### src/rtl/lelo_temp_pkg.sv
// lelo_temp_pkg
// Shared types and constants for the low-frequency temperature measurement
// sequencer (lelo_temp_seq) and its alarm comparator (lelo_temp_alarm).
//   seq_state_t : sequencer state encoding
//   LELO_DW     : default data width for delta/result/thresholds
//   acc_width() : accumulator width needed to sum 2^n_log2 samples of dw bits
package lelo_temp_pkg;

    typedef enum logic [2:0] {
        IDLE  = 3'd0,
        WARM  = 3'd1,
        ACCUM = 3'd2,
        DONE  = 3'd3,
        SLEEP = 3'd4
    } seq_state_t;

    localparam int LELO_DW = 8;

    function automatic int acc_width(input int dw, input int n_log2);
        return dw + n_log2;
    endfunction

endpackage

### src/rtl/lelo_temp_alarm.sv
// lelo_temp_alarm
// Registered hysteresis comparator for the over-temperature flag.
// Ports:
//   lf_clk  in  clock
//   rst_n   in  synchronous active-low reset
//   upd     in  evaluate value against thresholds this cycle
//   value   in  code to compare
//   thr_hi  in  set threshold   (value >= thr_hi sets the alarm)
//   thr_lo  in  clear threshold (value <= thr_lo clears the alarm)
//   alarm   out registered alarm flag
module lelo_temp_alarm
    import lelo_temp_pkg::*;
#(
    parameter int DW = LELO_DW
) (
    input  logic          lf_clk,
    input  logic          rst_n,
    input  logic          upd,
    input  logic [DW-1:0] value,
    input  logic [DW-1:0] thr_hi,
    input  logic [DW-1:0] thr_lo,
    output logic          alarm
);

    logic r_alarm;

    // Set is tested first so it wins when thr_lo >= thr_hi.
    always_ff @(posedge lf_clk) begin
        if (!rst_n) begin
            r_alarm <= 1'b0;
        end else if (upd) begin
            if (value >= thr_hi) begin
                r_alarm <= 1'b1;
            end else if (value <= thr_lo) begin
                r_alarm <= 1'b0;
            end
        end
    end

    assign alarm = r_alarm;

endmodule

### src/rtl/lelo_temp_seq.sv
// lelo_temp_seq
// Measurement sequencer/averager around temp_osc_measure. Enables the
// oscillator, discards the first (possibly partial) window, averages
// 2^N_LOG2 windows into one code and drives a hysteretic alarm. In
// continuous mode the oscillator is kept off for sleep_cycles between runs.
// Ports:
//   lf_clk        in  32768 Hz clock
//   rst_n         in  synchronous active-low reset
//   start         in  single-shot request (only looked at in IDLE)
//   cont          in  continuous mode level
//   sleep_cycles  in  off-time between continuous measurements
//   thr_hi/thr_lo in  alarm set/clear thresholds
//   delta         in  window count
//   delta_valid   in  window-complete flag (rising edge is used)
//   ana_en        out oscillator enable
//   busy          out high whenever not IDLE
//   result        out averaged code, held between updates
//   result_valid  out one-cycle pulse on result update
//   alarm         out over-temperature flag
module lelo_temp_seq
    import lelo_temp_pkg::*;
#(
    parameter int DW      = LELO_DW,
    parameter int N_LOG2  = 2,
    parameter int SLEEP_W = 8
) (
    input  logic               lf_clk,
    input  logic               rst_n,
    input  logic               start,
    input  logic               cont,
    input  logic [SLEEP_W-1:0] sleep_cycles,
    input  logic [DW-1:0]      thr_hi,
    input  logic [DW-1:0]      thr_lo,
    input  logic [DW-1:0]      delta,
    input  logic               delta_valid,
    output logic               ana_en,
    output logic               busy,
    output logic [DW-1:0]      result,
    output logic               result_valid,
    output logic               alarm
);

    localparam int AW = acc_width(DW, N_LOG2);
    localparam int CW = N_LOG2 + 1;
    localparam logic [CW-1:0] CNT_LAST = CW'((1 << N_LOG2) - 1);

    seq_state_t         r_state;
    logic               r_dv_q;
    logic               r_ana_en;
    logic               r_busy;
    logic [DW-1:0]      r_result;
    logic               r_result_valid;
    logic [AW-1:0]      r_acc;
    logic [CW-1:0]      r_cnt;
    logic [SLEEP_W-1:0] r_sleep_cnt;

    logic               w_dv_rise;
    logic [AW-1:0]      w_acc_sum;
    logic               w_done;

    assign w_dv_rise = delta_valid & ~r_dv_q;
    assign w_acc_sum = r_acc + AW'(delta);
    assign w_done    = (r_state == DONE);

    // Outputs are registered alongside the state so ana_en/busy/result_valid
    // change on the same edge as the state they describe.
    always_ff @(posedge lf_clk) begin
        if (!rst_n) begin
            r_state        <= IDLE;
            r_dv_q         <= 1'b0;
            r_ana_en       <= 1'b0;
            r_busy         <= 1'b0;
            r_result       <= '0;
            r_result_valid <= 1'b0;
            r_acc          <= '0;
            r_cnt          <= '0;
            r_sleep_cnt    <= '0;
        end else begin
            r_dv_q         <= delta_valid;
            r_result_valid <= 1'b0;
            case (r_state)
                IDLE: begin
                    if (start || cont) begin
                        r_state  <= WARM;
                        r_ana_en <= 1'b1;
                        r_busy   <= 1'b1;
                    end
                end
                WARM: begin
                    // First window after enabling may be partial: drop it.
                    if (w_dv_rise) begin
                        r_state <= ACCUM;
                        r_acc   <= '0;
                        r_cnt   <= '0;
                    end
                end
                ACCUM: begin
                    if (w_dv_rise) begin
                        if (r_cnt == CNT_LAST) begin
                            // Last sample is folded straight into the result.
                            r_state        <= DONE;
                            r_result       <= w_acc_sum[AW-1:N_LOG2];
                            r_result_valid <= 1'b1;
                            r_ana_en       <= 1'b0;
                        end else begin
                            r_acc <= w_acc_sum;
                            r_cnt <= r_cnt + CW'(1);
                        end
                    end
                end
                DONE: begin
                    if (!cont) begin
                        r_state <= IDLE;
                        r_busy  <= 1'b0;
                    end else if (sleep_cycles == '0) begin
                        r_state  <= WARM;
                        r_ana_en <= 1'b1;
                    end else begin
                        r_state     <= SLEEP;
                        r_sleep_cnt <= sleep_cycles;
                    end
                end
                SLEEP: begin
                    r_sleep_cnt <= r_sleep_cnt - SLEEP_W'(1);
                    if (!cont) begin
                        r_state <= IDLE;
                        r_busy  <= 1'b0;
                    end else if (r_sleep_cnt == SLEEP_W'(1)) begin
                        r_state  <= WARM;
                        r_ana_en <= 1'b1;
                    end
                end
                default: begin
                    r_state  <= IDLE;
                    r_ana_en <= 1'b0;
                    r_busy   <= 1'b0;
                end
            endcase
        end
    end

    // Alarm is evaluated during DONE, when result already holds the new code.
    lelo_temp_alarm #(
        .DW(DW)
    ) u_alarm (
        .lf_clk (lf_clk),
        .rst_n  (rst_n),
        .upd    (w_done),
        .value  (r_result),
        .thr_hi (thr_hi),
        .thr_lo (thr_lo),
        .alarm  (alarm)
    );

    assign ana_en       = r_ana_en;
    assign busy         = r_busy;
    assign result       = r_result;
    assign result_valid = r_result_valid;

endmodule

### config.mk
export PLATFORM = ihp-sg13g2
export DESIGN_NAME = lelo_temp_seq
export DESIGN_NICKNAME = d
export VERILOG_FILES = /design/src/rtl/lelo_temp_pkg.sv /design/src/rtl/lelo_temp_alarm.sv /design/src/rtl/lelo_temp_seq.sv
export SDC_FILE = /design/constraint.sdc
export NUM_CORES = 1
export LEC_CHECK = 0
export BUFFER_PORTS_ARGS = -buffer_cell sg13g2_buf_4
export CORE_ASPECT_RATIO = 0.9
export CORE_MARGIN = 22
export CORE_UTILIZATION = 25
export DETAILED_ROUTE_END_ITERATION = 10
export GPL_TIMING_DRIVEN = 0
export SLEW_MARGIN = 0
export SYNTH_ARGS = -nofsm -noshare
export SYNTH_HDL_FRONTEND = slang
export SYNTH_SLANG_ARGS = --single-unit
### constraint.sdc
create_clock -name lf_clk -period 1.4 [get_ports lf_clk]
set_input_delay 0.07 -clock lf_clk [delete_from_list [all_inputs] [get_ports lf_clk]]
set_output_delay 0.07 -clock lf_clk [all_outputs]
set_load 0.01 [all_outputs]
==> reports/results.ini, run 1 <==
[floorplan]
io_pins=49
die_area_um2=36070
num_rows=36
coreArea_um2=20900
initial_utilization_pct=25.45
die_y_um=182.4
dieWidth_um=197.8
nWellTaps=0

[clock_network]
cts_max_level=3
numCtsBuffers=9
root_buffer=buf_8
post_cts_hold_buffer_count=0
insertion_delay_ps=170
clock-sinks=37
cts_tree=built
cts_buffer_depth=2
clkTransAtPathRegs_ps=30

[routing]
viasPerCell=5.929
num_vias=3326
drcViolationCount=0
drt_iter0_markers=189
dr.pass1.iters=4
routed_wirelength_um=13100
wl_per_cell_um=23.35
detail-route-antenna-nets=0

[synth]
synth.distinct_cells=33
syn_inst=410
avgSynthCellArea_um2=12.98
synth_comb_area_leader=simple AND/OR/NAND/NOR gates
synth_top_area_cell=dfrbpq_1
synth_common_cells=nor2_1 (40), a21oi_1 (39), dfrbpq_1 (37)
muxShareOfSynthArea_pct=0.6822
synthTopCellsByArea=dfrbpq_1 (34%), a21oi_1 (6.7%), nor3_1 (5.8%), o21ai_1 (5.6%), nor2_1 (5.5%)
post-synth-top-count-cell=nor2_1
ys_seq_area_share_pct=34.07
synth_top_area_share_pct=34.07
yosys.area_share.simple_pct=36.39
synth_ff_type=dfrbpq_1
ys_warn_count=1
synth-xor-area-share_pct=3.820
syn_area_um2=5320
synth_compound_area_share_pct=17.36
ys_ff_latch=37

[sta]
rsz0062_at_grt=true
hold_violations=0
setup_ws_ps=-22.19
whs_ps=63.28
skew_ps=4.830
fanout_violations=0
tightest_slew_ps=374.9
setup_viol=3
slew_headroom_pct=85.05
fmax_mhz=703.1
finalMaxSlewViolations=0
min_period_over_period_pct=101.6
fin_crit_ps=1422

[setup_path]
critical_path_class=flip-flop to flip-flop
timing.rr.end=r_acc[7]$_SDFFE_PN0P_
cp_num_cells=9
cp_slowest_cell=dfrbpq_2
critPathMaxStageDelay_ps=200
arrival_ps=1470
worstSetupEndpoint=r_acc[7]$_SDFFE_PN0P_
crit_chain=a22oi_1 > nor3_2 > buf_1 > o21ai_1 > a221oi_1 > buf_2 > xnor2_1 > nand4_1 > nand3_1
cp.required_ps=1450
r2r_slack_ps=-20
end_kind=flip-flop
cp_max_fo=4
critPathLaunchType=flip-flop
r2r_start=r_acc[1]$_SDFFE_PN0P_
r2r_cells=9
crit_family=simple AND/OR/NAND/NOR gates
crit_buf_inv=2
crit_start=r_acc[1]$_SDFFE_PN0P_

[hold_path]
hp-class=primary input to flip-flop
hold_path.startpoint=delta_valid
hold_depth=2

[status]
outcome=finished, violations left
violations=setup timing

[power_and_ir_drop]
p_leak_nw=890.8
ir_drop_v=0.004547
power_density_nw_per_um2=425.7
finalPower_mw=3.082

[global_route]
grt_util_all_layers_pct=4.650
antenna_found_initial=0
grt_max_degree=9
grt_pass1_vias=3221
overflow=0
grt_pass1_wl_um=19770

[placed_design]
gp_congestion=0.4964
hpwl_um=10120
portBuffers=44

[layout]
fill_cells=1390
insertedDiodeCount=0
fin_nets=597
drive_gt1_share_pct=21.21
syn_to_final_growth_pct=36.12
utilization_pct=34.64

[run]
cap_violations=0

## kinds of logic after synthesis
group,count (synthesis)
flip-flops,37
AO/OA/AOI/OAI,93
buffers and inverters,51
XOR/XNOR,14
other,1
multiplexers,2
AND/OR/NAND/NOR,212
## final cells by class
class	count	area, um^2	share of cell area (%)
Buffer	26	255.8	3.533
Clock buffer	9	212.3	2.932
Clock inverter	3	16.33	0.2255
Inverter	20	108.9	1.503
Multi-Input combinational cell	321	3273	45.20
Sequential cell	37	1822	25.16
Tie cell	37	268.5	3.708
Timing Repair Buffer	108	1285	17.74
## per-layer routing
| layer | wire length, um | vias up | track usage [%] |
|---|---|---|---|
| Metal4 | 349 | 2 | 0 |
| Metal1 | - | 1730 | - |
| Metal3 | 5621 | 75 | 7.418 |
| Metal2 | 7127 | 1519 | 11.65 |
| Metal5 | 1 | - | 0 |
## worst reg2reg max path, delay by kind of cell, from the launching register on
| family | cells | stage delay (ps) |
|---|---|---|
| buffers and inverters | 2 | 260 |
| flip-flops | 1 | 200 |
| AO/OA/AOI/OAI | 3 | 310 |
| AND/OR/NAND/NOR | 3 | 380 |
| XOR/XNOR | 1 | 150 |
## state kept, by name (all words and copies together) (netlist names)
register       count
result             8
r_state            3
busy               1
result_valid       1
u_alarm.alarm      1
ana_en             1
r_acc             10
r_dv_q             1
r_sleep_cnt        8
r_cnt              3
## repair_timing
item / 4_1_cts / 5_1_grt
gates resized for setup: 25 / 39
hold endpoints to repair: 0 / 0
setup buffers: 13 / 32
pin swaps: 14 / 33
setup endpoints to repair: 29 / 28
## how the worst min path moves through the flow
stage / endpoint / slack, ps
6_report: r_dv_q$_SDFF_PN0_ / 60
5_1_grt: r_dv_q$_SDFF_PN0_ / 50
4_1_cts: r_dv_q$_SDFF_PN0_ / 60
3_5_place_dp: r_dv_q$_SDFF_PN0_ / 230
2_1_floorplan: r_dv_q$_SDFF_PN0_ / 160
3_3_place_gp: r_dv_q$_SDFF_PN0_ / 230
## where the power goes
part,switching (mW),internal [mW],total [mW]
Clock,0.318,0.478,0.797
Sequential,0.0425,1.55,1.59
Combinational,0.350,0.344,0.694
Total,0.710,2.37,3.08
## cell usage in the layout (no fill, tap or decap), types with 5 or more instances in the layout
| cell | n |
|---|---|
| nand3_1 | 15 |
| tiehi | 37 |
| dfrbpq_1 | 32 |
| nor2b_1 | 13 |
| a221oi_1 | 8 |
| nor2_1 | 38 |
| buf_4 | 48 |
| dfrbpq_2 | 5 |
| nor3_1 | 26 |
| xor2_1 | 7 |
| a21o_1 | 7 |
| o21ai_1 | 33 |
| xnor2_1 | 7 |
| nand3b_1 | 7 |
| inv_1 | 23 |
| nor4_1 | 7 |
| nand2b_1 | 14 |
| buf_8 | 16 |
| a22oi_1 | 6 |
| nor4_2 | 6 |
| nor3_2 | 9 |
| a21oi_1 | 34 |
| a21oi_2 | 5 |
| nand4_1 | 11 |
| and2_1 | 10 |
| or2_1 | 7 |
| buf_2 | 16 |
| buf_1 | 61 |
| nand2_1 | 26 |
## stage by stage
stage | instance area (um^2) | worst slack (ps) | setup TNS (ps) | instances
4_1_cts | 6817 | -18.05 | -26.98 | 533
6_report | 7241 | -22.19 | -41.29 | 561
2_1_floorplan | 5581 | 103.1 | 0 | 446
3_5_place_dp | 6358 | -291.5 | -4842 | 509
3_3_place_gp | 6220 | -36.90 | -189.4 | 490
5_1_grt | 7241 | -115.0 | -713.5 | 561
Power figures use the tool's default switching activity.
==> inputs of run 2 (changes only) <==
CORE_MARGIN = 25   (was 22)
CORE_UTILIZATION = 45   (was 25)
PLACE_DENSITY = 0.68   (was unset)
==> run 2 against run 1 <==
- the flow now finishes without violations
- non-clock buffer count down 8
- cell count down 1.4%
- core utilization up 29 points
- setup slack better by 26 ps
- largest cell class unchanged
- highest routed layer is now Metal4
==> reports/results.ini, run 2 (synthesized netlist as in run 1, its figures left out) <==
[status]
outcome=completed

[clock_network]
cts_tree=built
clock-sinks=37
root_buffer=buf_4
clkTransAtPathRegs_ps=40
cts_max_level=3
insertion_delay_ps=240
numCtsBuffers=9
cts_buffer_depth=2

[sta]
whs_ps=24.65
finalMaxSlewViolations=0
fanout_violations=0
rsz0062_at_grt=true
min_period_over_period_pct=99.75
fmax_mhz=716.1
setup_viol=0
hold_violations=0
skew_ps=8.347
tightest_slew_ps=299.9
fin_crit_ps=1397
finalSetupTns_ps=0
slew_headroom_pct=88.04

[hold_path]
hp-class=primary input to flip-flop
hold_path.startpoint=sleep_cycles[0]
holdPathEnd=r_sleep_cnt[0]$_SDFFE_PN0P_
hold_depth=3

[setup_path]
r2r_slack_ps=10
r2r_cells=11
timing.rr.end=ana_en$_SDFFE_PN0P_
arrival_ps=1520
end_kind=flip-flop
crit_buf_inv=2
r2r_start=r_state[1]$_SDFFE_PN0P_
cp_max_fo=3
cp.required_ps=1520
critPathMaxStageDelay_ps=360
critical_path_class=primary input to flip-flop
critPathLaunchType=primary input
crit_family=simple AND/OR/NAND/NOR gates
cp_slowest_cell=dlygate4sd3_1
crit_chain=dlygate4sd3_1 > buf_4 > nor4_1 > a21oi_1 > nor4_2 > nor2b_2 > mux2_1 > and2_1

[floorplan]
dieWidth_um=164.6
die_area_um2=25210
coreArea_um2=11180
initial_utilization_pct=47.58
io_pins=49
num_rows=26
die_y_um=153.2
nWellTaps=0

[layout]
largest-register=r_acc
drive_gt1_share_pct=21.52
layout_commonest_cell=buf_4
utilization_pct=63.76
final_cell_mix=buf_4 (57), buf_1 (51), nor2_1 (37), a21oi_1 (37), tiehi (37)
syn_to_final_growth_pct=34.00
fill_cells=621
largest_register_ffs=10
fin_nets=589
insertedDiodeCount=0

[run]
cap_violations=0

[routing]
detail-route-antenna-nets=0
wl_per_cell_um=22.41
routed_wirelength_um=12390
viasPerCell=5.817
num_vias=3217
dr.pass1.iters=4
drt_iter0_markers=160
drcViolationCount=0

[global_route]
grt_pass1_wl_um=18970
antenna_found_initial=0
grt_util_all_layers_pct=6.567
grt_max_degree=9
overflow=0
grt_pass1_vias=3183

[power_and_ir_drop]
power_density_nw_per_um2=390.2
ir_drop_v=0.006271
p_leak_nw=290.8

[placed_design]
gp_congestion=0.5516
portBuffers=44
hpwl_um=9429

==> run 2: how the worst max path moves through the flow <==
stage | from | to | slack (ps) | cells past startpoint
6_report | sleep_cycles[1] | ana_en$_SDFFE_PN0P_ | 3 | 8
5_1_grt | r_acc[1]$_SDFFE_PN0P_ | r_acc[5]$_SDFFE_PN0P_ | -90 | 9
4_1_cts | r_acc[4]$_SDFFE_PN0P_ | result[5]$_SDFFE_PN0P_ | -5 | 10
3_5_place_dp | r_state[0]$_SDFFE_PN0P_ | r_acc[2]$_SDFFE_PN0P_ | -280 | 11
3_3_place_gp | r_state[0]$_SDFFE_PN0P_ | r_acc[2]$_SDFFE_PN0P_ | -40 | 9
2_1_floorplan | r_acc[2]$_SDFFE_PN0P_ | r_acc[5]$_SDFFE_PN0P_ | 100 | 9
==> run 2: per-layer routing <==
layer | wire, um | vias up | GRT usage (%) | share of wire (%)
Metal4 | 365 | 0 | 0 | 2.9
Metal1 | - | 1714 | - | -
Metal2 | 6245 | 1443 | 15.33 | 50
Metal5 | 0 | - | 0 | 0
Metal3 | 5783 | 60 | 11.27 | 47
==> run 2: area by class of cell <==
class                   count  area, um^2  share of cell area [%]
clock inverters             3       16.33                  0.2291
flip-flops and latches     37        1825                   25.60
repair buffers            102        1272                   17.84
inverters                  20       110.7                   1.553
multi-input cells         321        3262                   45.76
plain buffers              24       243.1                   3.411
tie cells                  37       268.5                   3.767
clock buffers               9       130.6                   1.833
==> run 2: report_power, final <==
group          internal [mW]  switching (mW)
clock                  0.242           0.263
sequential              1.54          0.0432
combinational          0.348           0.341
total                   2.13           0.648
==> run 2: timing repair <==
| item | CTS | global route |
|---|---|---|
| hold buffers | 1 | 1 |
| setup endpoints to repair | 29 | 26 |
| endpoints found under the hold margin | 1 | 1 |
| setup buffers | 11 | 26 |
| resized for setup | 30 | 36 |
| pin swaps | 14 | 31 |
==> run 2: through the flow <==
stage | total power, mW | cell area [um^2] | worst slack, ps | std cells
after floorplan | 1.960 | 5581 | 103.1 | 446
after global placement | 2.129 | 6220 | -41.93 | 490
after detailed placement | 2.157 | 6358 | -285.0 | 509
after CTS | 2.716 | 6775 | -4.903 | 532
after global routing | 2.922 | 7129 | -88.79 | 553
final | 2.782 | 7129 | 3.487 | 553
==> run 2: worst min-delay path: cells and delay by family <==
family	cells	cell delay, ps
buf+inv	1	60
simple gates	2	100
==> inputs of run 3 (changes only) <==
CELL_PAD_IN_SITES_DETAIL_PLACEMENT = 0   (was unset)
CELL_PAD_IN_SITES_GLOBAL_PLACEMENT = 1   (was unset)
PLACE_DENSITY = unset   (was 0.68)
PLACE_DENSITY_LB_ADDON = 0.1   (was unset)
clock period = 1.56 ns   (was 1.4 ns; I/O delays follow)
==> run 3 against run 2 <==
- critical path depth increased by 3
- clock power decreased by 8.9%
- final area decreased by 6.0%
- non-clock buffer count decreased by 20
- total power decreased by 13%
- sequential share of layout area increased by 1.4 points
- count of clock-buffer cells in the layout unchanged
- first-iteration DRC count increased by 28%
- combinational power decreased by 21%
==> reports/results.ini, run 3 (synthesized netlist as in run 1, its figures left out) <==
[setup_path]
r2r_slack_ps=90
crit_start=r_state[1]$_SDFFE_PN0P_
r2r_start=r_state[1]$_SDFFE_PN0P_
worstSetupEndpoint=result[6]$_SDFFE_PN0P_
r2r_cells=11
arrival_ps=1590
critPathLaunchType=flip-flop
cp.required_ps=1680
cp_max_fo=8
critical_path_class=flip-flop to flip-flop
end_kind=flip-flop
timing.rr.end=result[6]$_SDFFE_PN0P_

[sta]
tightest_slew_ps=307.7
fmax_mhz=679.3
skew_ps=7.047
finalMaxSlewViolations=0
min_period_over_period_pct=94.37
fin_crit_ps=1472
setup_viol=0
fanout_violations=0
slew_headroom_pct=87.73
hold_violations=0
whs_ps=27.14
setup_ws_ps=87.86

[power_and_ir_drop]
p_leak_nw=313.0
seqPwrFrac_pct=58.6
switchingPower_mw=0.5653
power.internal_mw=1.853
power_frac_clock_pct=19.0
combPwrFrac_pct=22.4
power_density_nw_per_um2=361.0
switching_share_pct=23.37
ir_drop_v=0.007176

[routing]
routed_wirelength_um=12120
wl_metal3_um=5654
num_vias=3126
drcViolationCount=0
detail-route-antenna-nets=0
viasPerCell=5.865
wl_per_cell_um=22.74
dr.pass1.iters=4
wl_metal4_um=544
drt_iter0_markers=205
wl_metal2_um=5908

[layout]
largest-register=r_acc
stdcell_area_um2=6701
insertedDiodeCount=0
largest_register_ffs=10
fin_nets=569
layout_commonest_cell=buf_4
utilization_pct=59.93
final_cell_count_no_fill=533
final_cell_mix=buf_4 (57), nor2_1 (40), a21oi_1 (39)
syn_to_final_growth_pct=25.95
drive_gt1_share_pct=17.07

[global_route]
grt_pass1_wl_um=18880
groute.layer.metal2.usage_pct=14.98
use_metal4_pct=0.1948
overflow=0
grt_max_degree=9
antenna_found_initial=0
busiest_layer=Metal2
grt_pass1_vias=3099
grt_util_all_layers_pct=6.555
metal3_usage_pct=11.36

[hold_path]
hp-class=primary input to flip-flop

[placed_design]
gp_congestion=0.5310
hpwl_um=9560
post-place-ws_ps=-117.5
placed_cell_area_um2=6358
dp_cells=509
portBuffers=44

[floorplan]
io_pins=49
coreArea_um2=11180
initial_utilization_pct=47.58
num_rows=26
die_area_um2=25210
dieWidth_um=164.6
die_y_um=153.2
nWellTaps=0

[clock_network]
cts_buffer_depth=2
root_buffer=buf_4
cts_max_level=3
insertion_delay_ps=230
numCtsBuffers=9
clock-sinks=37
clkTransAtPathRegs_ps=40
cts_tree=built

[status]
outcome=completed

[run]
cap_violations=0

==> run 3: metal layers <==
| metal | vias up | part of all wire (%) |
|---|---|---|
| Metal5 | - | 0.13 |
| Metal4 | 3 | 4.5 |
| Metal3 | 80 | 47 |
| Metal2 | 1377 | 49 |
| Metal1 | 1666 | - |
==> run 3: what timing repair did <==
item,CTS,global route
pin swaps,1,13
resized for setup,6,16
endpoints found under the setup margin,16,20
endpoints found under the hold margin,1,0
hold buffers,1,0
setup buffers,3,8
==> run 3: power groups by stage <==
stage / Combinational [mW] / Clock (mW) / Sequential [mW]
4_1_cts: 0.517 / 0.477 / 1.42
5_1_grt: 0.603 / 0.523 / 1.42
3_3_place_gp: 0.482 / 0 / 1.43
2_1_floorplan: 0.333 / 0 / 1.43
6_report: 0.541 / 0.460 / 1.42
3_5_place_dp: 0.505 / 0 / 1.43
==> run 3: worst min-delay path by stage <==
stage / from / end / slack (ps) / cells past startpoint
floorplan: delta_valid / r_dv_q$_SDFF_PN0_ / 160 / 1
global placement: delta_valid / r_dv_q$_SDFF_PN0_ / 240 / 2
detailed placement: delta_valid / r_dv_q$_SDFF_PN0_ / 240 / 2
CTS: sleep_cycles[1] / r_sleep_cnt[1]$_SDFFE_PN0P_ / 20 / 3
global route: sleep_cycles[0] / r_sleep_cnt[0]$_SDFFE_PN0P_ / 2 / 3
finish: sleep_cycles[1] / r_sleep_cnt[1]$_SDFFE_PN0P_ / 30 / 3
==> run 3: cell type report <==
type,instances,area [um^2]
fillers,624,4480
multi-input cells,321,3155
flip-flops and latches,37,1813
repair buffers,75,912.6
plain buffers,31,295.7
tie cells,37,268.5
clock buffers,9,130.6
inverters,20,108.9
clock inverters,3,16.33
==> run 3: metrics by stage <==
step / setup TNS [ps] / total power, mW
2_1_floorplan: 0 / 1.759
3_3_place_gp: 0 / 1.913
4_1_cts: 0 / 2.410
3_5_place_dp: -738.9 / 1.939
5_1_grt: -39.88 / 2.550
6_report: 0 / 2.419
==> run 3: worst max-delay path, stage by stage, from the launching register on <==
cell and delay [ps]:
dfrbpq_1 190, buf_2 90, buf_4 110, nor2b_2 140, and2_2 130, nand3_1 80, buf_2 110, buf_2 90
buf_2 110, a21oi_1 90, nand4_1 120, and2_1 100
